## src/rtl/mips_pkg.sv

```systemverilog
// Shared MIPS definitions: funct codes used by the decoder, ALU and HI/LO unit,
// plus the HI/LO FSM state type and a small funct decoder.
package mips_pkg;

  localparam logic [5:0] FUNCT_MFHI  = 6'b010000;
  localparam logic [5:0] FUNCT_MTHI  = 6'b010001;
  localparam logic [5:0] FUNCT_MFLO  = 6'b010010;
  localparam logic [5:0] FUNCT_MTLO  = 6'b010011;
  localparam logic [5:0] FUNCT_MULT  = 6'b011000;
  localparam logic [5:0] FUNCT_MULTU = 6'b011001;
  localparam logic [5:0] FUNCT_DIV   = 6'b011010;
  localparam logic [5:0] FUNCT_DIVU  = 6'b011011;
  localparam logic [5:0] FUNCT_HALT  = 6'b111111;

  typedef enum logic [1:0] {
    IDLE = 2'd0,
    DIV  = 2'd1,
    FIN  = 2'd2
  } hilo_state_t;

  typedef struct packed {
    logic is_mult;
    logic is_div;
    logic is_signed;
    logic wr_hi;
    logic wr_lo;
  } hilo_op_t;

  // Anything not recognised decodes to all-zero, i.e. a no-op for HI/LO.
  function automatic hilo_op_t decode_funct(input logic [5:0] funct);
    hilo_op_t op;
    op = '0;
    case (funct)
      FUNCT_MULT: begin
        op.is_mult   = 1'b1;
        op.is_signed = 1'b1;
      end
      FUNCT_MULTU: op.is_mult = 1'b1;
      FUNCT_DIV: begin
        op.is_div    = 1'b1;
        op.is_signed = 1'b1;
      end
      FUNCT_DIVU: op.is_div = 1'b1;
      FUNCT_MTHI: op.wr_hi  = 1'b1;
      FUNCT_MTLO: op.wr_lo  = 1'b1;
      default:    op        = '0;
    endcase
    return op;
  endfunction

endpackage

```

## src/rtl/hilo_divider.sv

```systemverilog
// Unsigned restoring divider, one quotient bit per cycle; done pulses on the last step.
// WIDTH cycles after start; start is only honoured while idle by the caller.
module hilo_divider #(
  parameter int WIDTH = 32
) (
  input  logic             clk,
  input  logic             rst_n,
  input  logic             start,
  input  logic [WIDTH-1:0] dividend,
  input  logic [WIDTH-1:0] divisor,
  output logic             done,
  output logic [WIDTH-1:0] quotient,
  output logic [WIDTH-1:0] remainder
);

  localparam int CW = $clog2(WIDTH);
  localparam logic [CW-1:0] LAST = CW'(WIDTH - 1);

  logic             running;
  logic [CW-1:0]    count;
  logic [WIDTH-1:0] quo_q;
  logic [WIDTH-1:0] rem_q;
  logic [WIDTH-1:0] dsr_q;
  logic [WIDTH:0]   rem_shift;
  logic [WIDTH-1:0] rem_sub;
  logic             fits;

  // The quotient register doubles as the dividend shifter: its MSB feeds the
  // partial remainder while the new quotient bit enters at the LSB.
  always_comb begin
    rem_shift = {rem_q, quo_q[WIDTH-1]};
    fits      = (rem_shift >= {1'b0, dsr_q});
    rem_sub   = rem_shift[WIDTH-1:0] - dsr_q;
    done      = running && (count == LAST);
  end

  always_ff @(posedge clk or negedge rst_n) begin
    if (!rst_n) begin
      running <= 1'b0;
      count   <= '0;
      quo_q   <= '0;
      rem_q   <= '0;
      dsr_q   <= '0;
    end else if (start) begin
      running <= 1'b1;
      count   <= '0;
      quo_q   <= dividend;
      rem_q   <= '0;
      dsr_q   <= divisor;
    end else if (running) begin
      quo_q <= {quo_q[WIDTH-2:0], fits};
      rem_q <= fits ? rem_sub : rem_shift[WIDTH-1:0];
      count <= count + 1'b1;
      if (done) begin
        running <= 1'b0;
      end
    end
  end

  assign quotient  = quo_q;
  assign remainder = rem_q;

endmodule

```

## src/rtl/hilo_unit.sv

```systemverilog
// HI/LO register pair: MULT/MTHI/MTLO write next cycle, DIV/DIVU take WIDTH+1 busy cycles.
// req_ready drops while a divide is in flight; a held request is taken once busy clears.
module hilo_unit
  import mips_pkg::*;
#(
  parameter int WIDTH = 32
) (
  input  logic             clk,
  input  logic             rst_n,
  input  logic             req_valid,
  input  logic [5:0]       req_funct,
  input  logic [WIDTH-1:0] opa,
  input  logic [WIDTH-1:0] opb,
  input  logic [WIDTH-1:0] prod_lo,
  input  logic [WIDTH-1:0] prod_hi,
  output logic             req_ready,
  output logic             busy,
  output logic [WIDTH-1:0] hi,
  output logic [WIDTH-1:0] lo
);

  hilo_state_t      state;
  hilo_state_t      state_nxt;
  hilo_op_t         op;
  logic             accept;
  logic             div_start;
  logic             div_done;
  logic [WIDTH-1:0] mag_a;
  logic [WIDTH-1:0] mag_b;
  logic [WIDTH-1:0] quotient;
  logic [WIDTH-1:0] remainder;

  logic             q_neg_q;
  logic             r_neg_q;
  logic             zero_q;
  logic [WIDTH-1:0] opa_q;

  logic [WIDTH-1:0] q_fix;
  logic [WIDTH-1:0] r_fix;
  logic             hi_we;
  logic             lo_we;
  logic [WIDTH-1:0] hi_d;
  logic [WIDTH-1:0] lo_d;

  always_comb begin
    op        = decode_funct(req_funct);
    accept    = req_valid && req_ready;
    div_start = accept && op.is_div;
    mag_a     = (op.is_signed && opa[WIDTH-1]) ? (~opa + 1'b1) : opa;
    mag_b     = (op.is_signed && opb[WIDTH-1]) ? (~opb + 1'b1) : opb;
  end

  hilo_divider #(.WIDTH(WIDTH)) u_div (
    .clk       (clk),
    .rst_n     (rst_n),
    .start     (div_start),
    .dividend  (mag_a),
    .divisor   (mag_b),
    .done      (div_done),
    .quotient  (quotient),
    .remainder (remainder)
  );

  // Everything needed for the fix-up is captured at accept so the request
  // ports are free to change for the rest of the divide.
  always_ff @(posedge clk or negedge rst_n) begin
    if (!rst_n) begin
      q_neg_q <= 1'b0;
      r_neg_q <= 1'b0;
      zero_q  <= 1'b0;
      opa_q   <= '0;
    end else if (div_start) begin
      q_neg_q <= op.is_signed && (opa[WIDTH-1] ^ opb[WIDTH-1]);
      r_neg_q <= op.is_signed && opa[WIDTH-1];
      zero_q  <= (opb == '0);
      opa_q   <= opa;
    end
  end

  always_ff @(posedge clk or negedge rst_n) begin
    if (!rst_n) begin
      state <= IDLE;
    end else begin
      state <= state_nxt;
    end
  end

  always_comb begin
    state_nxt = state;
    case (state)
      IDLE:    if (div_start) state_nxt = DIV;
      DIV:     if (div_done)  state_nxt = FIN;
      FIN:     state_nxt = IDLE;
      default: state_nxt = IDLE;
    endcase
  end

  always_comb begin
    busy      = (state != IDLE);
    req_ready = ~busy;
    q_fix     = q_neg_q ? (~quotient + 1'b1) : quotient;
    r_fix     = r_neg_q ? (~remainder + 1'b1) : remainder;
    hi_we     = 1'b0;
    lo_we     = 1'b0;
    hi_d      = hi;
    lo_d      = lo;
    case (state)
      IDLE: begin
        if (accept && op.is_mult) begin
          hi_we = 1'b1;
          lo_we = 1'b1;
          hi_d  = prod_hi;
          lo_d  = prod_lo;
        end
        if (accept && op.wr_hi) begin
          hi_we = 1'b1;
          hi_d  = opa;
        end
        if (accept && op.wr_lo) begin
          lo_we = 1'b1;
          lo_d  = opa;
        end
      end
      FIN: begin
        hi_we = 1'b1;
        lo_we = 1'b1;
        hi_d  = zero_q ? opa_q : r_fix;
        lo_d  = zero_q ? '1    : q_fix;
      end
      default: begin
        hi_we = 1'b0;
        lo_we = 1'b0;
      end
    endcase
  end

  always_ff @(posedge clk or negedge rst_n) begin
    if (!rst_n) begin
      hi <= '0;
      lo <= '0;
    end else begin
      if (hi_we) hi <= hi_d;
      if (lo_we) lo <= lo_d;
    end
  end

endmodule

```

## config.mk

```make
export PLATFORM = ihp-sg13g2
export DESIGN_NAME = hilo_unit
export DESIGN_NICKNAME = d
export VERILOG_FILES = /design/src/rtl/mips_pkg.sv /design/src/rtl/hilo_divider.sv /design/src/rtl/hilo_unit.sv
export SDC_FILE = /design/constraint.sdc
export NUM_CORES = 1
export LEC_CHECK = 0
export BUFFER_PORTS_ARGS = -buffer_cell sg13g2_buf_2
export CORE_AREA = 25 25 238 241
export DETAILED_ROUTE_END_ITERATION = 8
export DIE_AREA = 0 0 263 266
export GPL_TIMING_DRIVEN = 0
export PLACE_DENSITY = 0.9
export SLEW_MARGIN = 20
export SYNTH_ARGS = -nofsm -noshare
export SYNTH_HDL_FRONTEND = slang
export SYNTH_SLANG_ARGS = --single-unit
export TNS_END_PERCENT = 5
```

## constraint.sdc

```tcl
create_clock -name clk -period 3.95 [get_ports clk]
set_input_delay 0.1975 -clock clk [delete_from_list [all_inputs] [get_ports clk]]
set_output_delay 0.1975 -clock clk [all_outputs]
set_load 0.02 [all_outputs]
```

==> results of run 1 <==
## power breakdown
group	switching (mW)	total [mW]	internal (mW)
clock network	0.636	1.79	1.15
logic	0.107	0.176	0.0687
registers	0	2.75	2.75
total	0.743	4.72	3.97
## metrics by stage
| step | hold WS (ns) | setup slack (ns) | total power [mW] | instances |
|---|---|---|---|---|
| after floorplan | 0.263 | 1.81 | 2.84 | 1922 |
| after detailed placement | 0.277 | 0.792 | 2.94 | 2236 |
| after CTS | 0.0944 | 0.760 | 4.69 | 2270 |
| after global placement | 0.273 | 1.01 | 2.94 | 2088 |
| final | 0.110 | 0.696 | 4.72 | 2270 |
| after global routing | 0.0944 | 0.539 | 4.78 | 2270 |
## registers in the layout, indices dropped and copies added, names as in the netlist
name             flops
hi                  32
lo                  32
opa_q               32
q_neg_q              1
r_neg_q              1
state                2
u_div.count          5
u_div.dsr_q         32
u_div.quotient      32
u_div.remainder     32
u_div.running        1
zero_q               1
## area by class of cell
type / instances / area [sq um] / share of cell area [%]
Buffer: 269 / 2120 / 6.91
Clock buffer: 34 / 1430 / 4.66
Inverter: 49 / 267 / 0.867
Multi-Input combinational cell: 1401 / 14400 / 46.8
Sequential cell: 203 / 9940 / 32.3
Timing Repair Buffer: 314 / 2580 / 8.39
## layer usage
layer / share of wire [%] / track usage (%) / up-vias / wire length (microns)
Metal1: - / - / 7325 / -
Metal4: 13 / 3.24 / 29 / 9970
Metal2: 44 / 33.1 / 7366 / 33400
Metal5: 0.26 / 0 / - / 196
Metal3: 43 / 21.1 / 1194 / 32700
## cells in the mapped netlist
cell	count	area, sq um
sg13g2_xnor2_1	92	1340
sg13g2_nand3_1	46	417
sg13g2_and2_1	33	299
sg13g2_and4_1	9	131
sg13g2_a21o_1	43	546
sg13g2_or3_1	10	127
sg13g2_nor3_1	48	435
sg13g2_mux2_1	66	1200
sg13g2_nor2_1	85	617
sg13g2_inv_1	49	267
sg13g2_nand2_1	254	1840
sg13g2_a221oi_1	61	885
sg13g2_buf_1	228	1650
sg13g2_nor2b_2	1	12.7
sg13g2_nand4_1	18	196
sg13g2_nor4_1	15	163
sg13g2_buf_8	3	70.8
sg13g2_or2_1	23	209
sg13g2_nor4_2	6	131
sg13g2_dfrbpq_1	203	9940
sg13g2_xor2_1	78	1130
sg13g2_buf_2	28	254
sg13g2_o21ai_1	266	2410
sg13g2_nand2b_1	71	644
sg13g2_a22oi_1	4	43.4
sg13g2_nor2b_1	38	345
sg13g2_a21oi_1	118	1070
sg13g2_nand3b_1	9	114
sg13g2_buf_4	10	145
sg13g2_and3_1	1	12.7
sg13g2_or4_1	6	87.1
## path summary, 6_finish.rpt
kind	depth (start not counted)	slack [ns]	startpoint	to
hold reg to reg	2	0.29	hi[25]	hi[25]
min in group asynchronous	2	0.30	rst_n	u_div.remainder[23]
max in group asynchronous	5	2.91	rst_n	opa_q[24]
setup reg to reg	19	0.70	u_div.remainder[22]	u_div.remainder[22]
hold / removal	3	0.11	opa[0]	u_div.quotient[0]
setup / recovery	19	0.70	u_div.remainder[22]	u_div.remainder[22]
## worst min-delay path: stages
cell,delay [ns]
sg13g2_buf_8,0.08
sg13g2_nand2_1,0.06
sg13g2_o21ai_1,0.05
## cells by family (layout without fill, tap and decap cells)
logic type             after synthesis  after routing  share of synthesized area, %
AND/OR/NAND/NOR                    673            673                          21.6
AO/OA/AOI/OAI                      492            492                          18.5
buffers and inverters              318            666                          8.94
flip-flops                         203            203                          37.2
XOR/XNOR                           170            170                          9.23
multiplexers                        66             66                          4.48
==> results, run 1 <==
- In this run the remaining antenna-violating nets after routing total 0.
- The maximum fanout along the worst path is 8.
- Detailed placement finished with a half-perimeter wire length of 61300 microns.
- Compared with the post-synthesis result, the final layout area differs by 15.0%.
- The detailed router placed 15900 vias in this run.
- Synthesis instantiated 31 different standard cells from the library.
- The worst setup path is launched from a flop.
- The number of max-fanout violations in the final report is 0.
- The count of input and output buffers is about 170.
- The first routing iteration left approximately 1400 violations.
- The TritonCTS clock tree is built.
- The placed instances occupy a cell area of between 0.02 and 0.03 sq mm.
- The final critical path takes up 82.4% of the cycle.
- For this design the ratio of total power to cell area is 153 mW/mm^2.
- The count of pins over their slew limit is 0.
- The final layout net count is 2406.
- The largest vdd supply drop is 2470 uV.
- The total grt overflow is 0.
- Setup repair after global routing left no endpoint under its margin.
- Global routing used 13.9% of the available tracks across all layers.
- The post-synthesis sequential area ratio is roughly 37%.
- Traced cell by cell, the critical path runs through buf_4 -> buf_1 -> nand2b_1 -> buf_2 -> nand4_1 -> nor4_1 -> nand4_1 -> nor3_1 -> a221oi_1 -> a221oi_1 -> o21ai_1 -> buf_2 -> a21oi_1 -> buf_4 -> buf_1 -> buf_4 -> buf_1 -> a21oi_1 -> nor3_1.
- Across the placement rows, the number of tap cells is 0.
- The total inserted antenna cells is 0.
- The via count of the first global-routing pass is roughly 15000.
- Entering global routing, the biggest net connects 9 pins.
- The final count of negative-setup-slack endpoints is 0.
- The synthesis warning total is 1.
- The count of clock tree sinks is 203.
- For the pin with the worst max-slew slack, the measured transition is 0.386 ns.
- After detailed routing, the total wire length is 76200 microns.
- Once the floorplan was initialized, standard cells occupied 59.6% of the core.
- The floorplan row count is 56.
- The top cell types in the final layout, fill and taps aside, are sg13g2_buf_1, sg13g2_o21ai_1, sg13g2_nand2_1.
- The worst hold path belongs to the class in2reg.
- The floorplan step set the die width to 263 microns.
- During I/O placement, the number of pins put on the boundary was 203.
- The number of hold-slack violations in the final timing report is 0.
- Clock tree synthesis inserted a total of 31 buffers.
- The first global-routing pass estimated 111000 microns of wire.
- The total of fill cells in the finished design is 2102.
- The run finished with clean final reports.
- At the worst endpoint, the required time is roughly 4.1 ns.
- Leaving out fill and tap cells, the most frequent cell in the layout is sg13g2_buf_1.
- At the end of the flow the core is filled with cells to 68.5%.
- The post-synthesis register bit count is 203.
- The number of antenna violations at the first check in global routing is 0.
- The post-synth design cell area is 0.0267 sq mm.
- The critical path data arrival time is ~3.4 ns.
- The clock tree root buffer cell is sg13g2_buf_8.
- The clock-pin slew reported for the worst setup and hold paths after clock tree synthesis is 0.03 ns.
- Summed over all failing endpoints, the final setup total negative slack is 0 ns.
- The DRC violations left is 0.
- The number of nets handed over by synthesis was 2059.
- The cell count after synthesis is 1922.
- The critical path class is reg2reg.
- The clock period minus final worst setup slack is 3.25 ns.
- The final routed wire length divided by cell count is between 30 and 40 microns.
- The core region is 0.0449 sq mm.
- For this design, the CTS-stage hold fixing added 0 buffers.
- The die area is 0.0700 sq mm.
- The highest achievable clock rate is 307 MHz.
- STA classifies the critical path endpoint as a flop.
- The leakage power total is 1090 nW.
- Max-cap violations in this run came to 0.
- The mean post-synth cell area is 13.9 sq um.
- On the final layout, the worst clock skew is 0.00674 ns.
- At the later pin of the worst-skew pair, clock insertion delay measures 0.31 ns.
- The worst slew margin relative to its limit is 84.6%.
- The maximum count of clock buffers along a single path is 3.
- The detailed-route vias per instance is ~7.
- The final RePlAce weighted congestion is 0.581.
- For this design, the slowest cell found on the critical path is sg13g2_a221oi_1.
- For this run, the slowest stage of the critical path takes 0.27 ns.
- The first TritonRoute pass finished after 5 iterations.
- The number of gates resized after CTS is 0.
- In this run the number of H-tree levels came out at 2.
- The fraction of layout instances using a drive strength above 1 is between 10% and 20%.
- The kind of cell adding the most delay to the critical path is buffers and inverters.
- The height of the die is between 200 and 300 microns.
- The number of post-CTS setup repair buffers is 0.
- The critical path contains buffers and inverters numbering 8 combined.
- Once layout is done, the placed cells without fillers occupy ~0.03 sq mm.
Note: power is estimated with default switching activity, not from simulation.
==> inputs of run 2 (changes only) <==
==> constraint.sdc (replaced) <==
create_clock -name clk -period 3.3 [get_ports clk]
set_input_delay 0.165 -clock clk [delete_from_list [all_inputs] [get_ports clk]]
set_output_delay 0.165 -clock clk [all_outputs]
set_load 0.02 [all_outputs]
==> run 2 against run 1 <==
Compared with the run above: critical path depth did not move; combinational power increased by 19%; global-route usage unchanged; clock skew decreased by 0.0017 ns; core utilization about the same; register-to-register slack got worse by 0.46 ns; highest routed layer unchanged.
==> results, run 2 (synthesis results as in run 1) <==
- Between clock sinks in the finished design, the worst skew comes to 0.00501 ns.
- The final routed wire length divided by cell count is 33.6 microns.
- The analysis attributes to cell leakage a power of 1090 nW.
- The final sum of negative setup slack is 0 ns.
- The detailed-route vias per instance is 6.99.
- The required time at the worst-slack endpoint is 3.47 ns.
- The worst slack at placement is about 0.14 ns.
- The clock period minus final worst setup slack is 3.06 ns.
- The die outline width is 263 microns.
- The detailed-placement wirelength estimate is 61300 microns.
- For this run, the number of standard cells in the final layout without fillers is 2270.
- In this run the critical register-to-register path is launched from u_div.remainder[22].
- The floorplan row count is 56.
- The worst setup path is of the reg2reg kind.
- The number of antenna diodes in the final layout is 0.
- The number of antenna violations at the first check in global routing is 0.
- The count of routing violations after the opening detailed-route iteration is around 1400.
- Once the floorplan was initialized, standard cells occupied about three fifths of the core.
- The clock-pin slew reported for the worst setup and hold paths after clock tree synthesis is approximately 0.030 ns.
- The maximum number of pins on one net before global-route repair is 9.
- The worst hold path was traced through 3 stages.
- The overall global routing resource usage is between 10% and 20%.
- In this run the most critical hold path is launched from opb[27].
- The largest single stage delay on the critical path is 0.27 ns.
- The total routed wirelength is 76200 microns.
- Clock tree synthesis selected as its root buffer the cell sg13g2_buf_8.
- The die area is 0.0700 sq mm.
- The type of element launching the critical path is a flop.
- The overall power of the completed layout is 5.64 mW.
- The number of max-fanout violations in the final report was 0.
- The fraction of layout instances using a drive strength above 1 is 11.0%.
- The number of top-level design ports is slightly above 200.
- The final layout net count is between 2000 and 2500.
- The critical path data arrival time is 3.23 ns.
- The maximum fanout along the worst path is 8.
- The number of maximum-capacitance constraint violations is 0.
- The power per standard cell area is 183 mW/mm^2.
- The via count of the first global-routing pass came to between 10000 and 15000.
- The number of nets with antenna violations after routing is 0.
- The wire length of the first global-routing pass is around 110000 microns.
- The path depth of the worst reg2reg path is 19.
- After floorplanning, the core was sized to cover 0.0449 sq mm.
- The first detailed-routing pass ran for 5 iterations.
- The worst-margin pin slew is 0.371 ns.
- The endpoint of the worst register-to-register path is u_div.remainder[22].
- The count of buffers added on input and output ports is 166.
- The number of H-tree levels is 2.
- In this run the vertical extent of the chip is 266 microns.
- The final RePlAce weighted congestion is 0.581.
- The latest clock arrival within the worst-skew pair is 0.31 ns.
- The count of pins over their slew limit is 0.
- The tap cell count is 0.
- The path class of the tightest hold or removal check is in2reg.
- In this run the deepest clock path goes through 3 buffers.
- The register-to-register path setup slack is 0.24 ns.
- The part of the cycle the worst path needs is between 90% and 100%.
- The library cell contributing the largest single delay on the critical path is sg13g2_a221oi_1.
- Setup violations remaining at the end of the flow were counted as 0.
- Timing would allow up to 327 MHz.
- In this run the tightest slew margin relative to its limit is between 80% and 90%.
- The tightest hold margin is 0.0783 ns.
- The DRC violations left is 0.
- The final worst slack is 0.238 ns.
- The critical path runs through a total of 19 cells.
- The number of hold-slack violations in the final timing report came to 0.
- The kind of cell with the highest combined delay along the critical path is buffers and inverters.
- The total buffers and inverters traversed by the critical path is 8.
- The total via count after detailed routing is 15900.
- TritonCTS created 31 clock buffers.
- The area added between synthesis and finish is 15.1%.
- The library cells used most frequently in the layout, excluding fill and tap cells, are sg13g2_buf_1, sg13g2_o21ai_1, sg13g2_nand2_1.
- Counting every sink on the clock net gives 203.
- The most common cell after layout, fill and taps aside is sg13g2_buf_1.
- The TritonCTS clock tree is built.
- The flow ran to the end, and the final reports show no timing, DRC or antenna violations.
- In this run the post-CTS setup repair buffer count came out at 0.
- The largest vdd supply drop is between 2000 and 3000 uV.
- The path with the worst hold slack has its endpoint at u_div.dsr_q[27].
- For this run the aggregate overflow at the end of global routing stands at 0.
- In this run, placement finished with an instance count of approximately 2200.
- The critical path goes through buf_4 -> buf_1 -> nand2b_1 -> buf_2 -> nand4_1 -> nor4_2 -> nand4_1 -> nor3_1 -> a221oi_1 -> a221oi_1 -> o21ai_1 -> buf_2 -> a21oi_1 -> buf_4 -> buf_1 -> buf_4 -> buf_2 -> a21oi_1 -> nor3_1.
- Setup repair after global routing left no endpoint under its margin.
- STA classifies the critical path endpoint as a flop.
run 2: cell count changes in the layout (fill, tap and decap cells not counted):
cell           previous run  this run
sg13g2_nor4_2             6         7
sg13g2_buf_2            194       195
sg13g2_buf_1            376       375
sg13g2_nor4_1            15        14
run 2: metal layers:
layer   GRT usage [%]  vias up  wire [microns]
Metal5              0        -             173
Metal4           3.24       24           10500
Metal2           33.1     7297           33000
Metal3           21.1     1218           32600
Metal1              -     7321               -
run 2: power breakdown:
| part | internal (mW) | switching [mW] |
|---|---|---|
| Clock | 1.38 | 0.759 |
| Sequential | 3.29 | 0 |
| Combinational | 0.0823 | 0.128 |
run 2: worst max-delay path by stage:
stage	from	end	slack (ns)
finish	u_div.remainder[22]	u_div.remainder[22]	0.24
global route	u_div.remainder[22]	u_div.remainder[2]	0.06
CTS	u_div.remainder[22]	u_div.remainder[22]	0.11
detailed placement	u_div.remainder[22]	u_div.remainder[22]	0.14
global placement	rst_n	u_div.dsr_q[5]	0.39
floorplan	u_div.quotient[31]	u_div.remainder[31]	1.18
run 2: metrics by stage:
step / util (%) / cell area (sq um)
6_report: 68.5 / 30800
3_3_place_gp: 62.9 / 28300
5_1_grt: 68.5 / 30800
3_5_place_dp: 65.3 / 29300
2_1_floorplan: - / 26700
4_1_cts: 68.5 / 30800
run 2: final cells by class:
class / count / area, sq um
Multi-Input combinational cell: 1401 / 14400
Buffer: 269 / 2120
Clock buffer: 34 / 1430
Fill cell: 2100 / 14100
Timing Repair Buffer: 314 / 2580
Sequential cell: 203 / 9940
Inverter: 49 / 267
run 2: tightest hold or removal path, stage by stage:
cell and delay [ns]:
sg13g2_buf_2 0.06, sg13g2_xnor2_1 0.08, sg13g2_o21ai_1 0.05
run 2: repair_timing:
item                       CTS  global route
setup endpoints to repair    0            11
hold buffers                 0             0
gates resized for setup      0             2
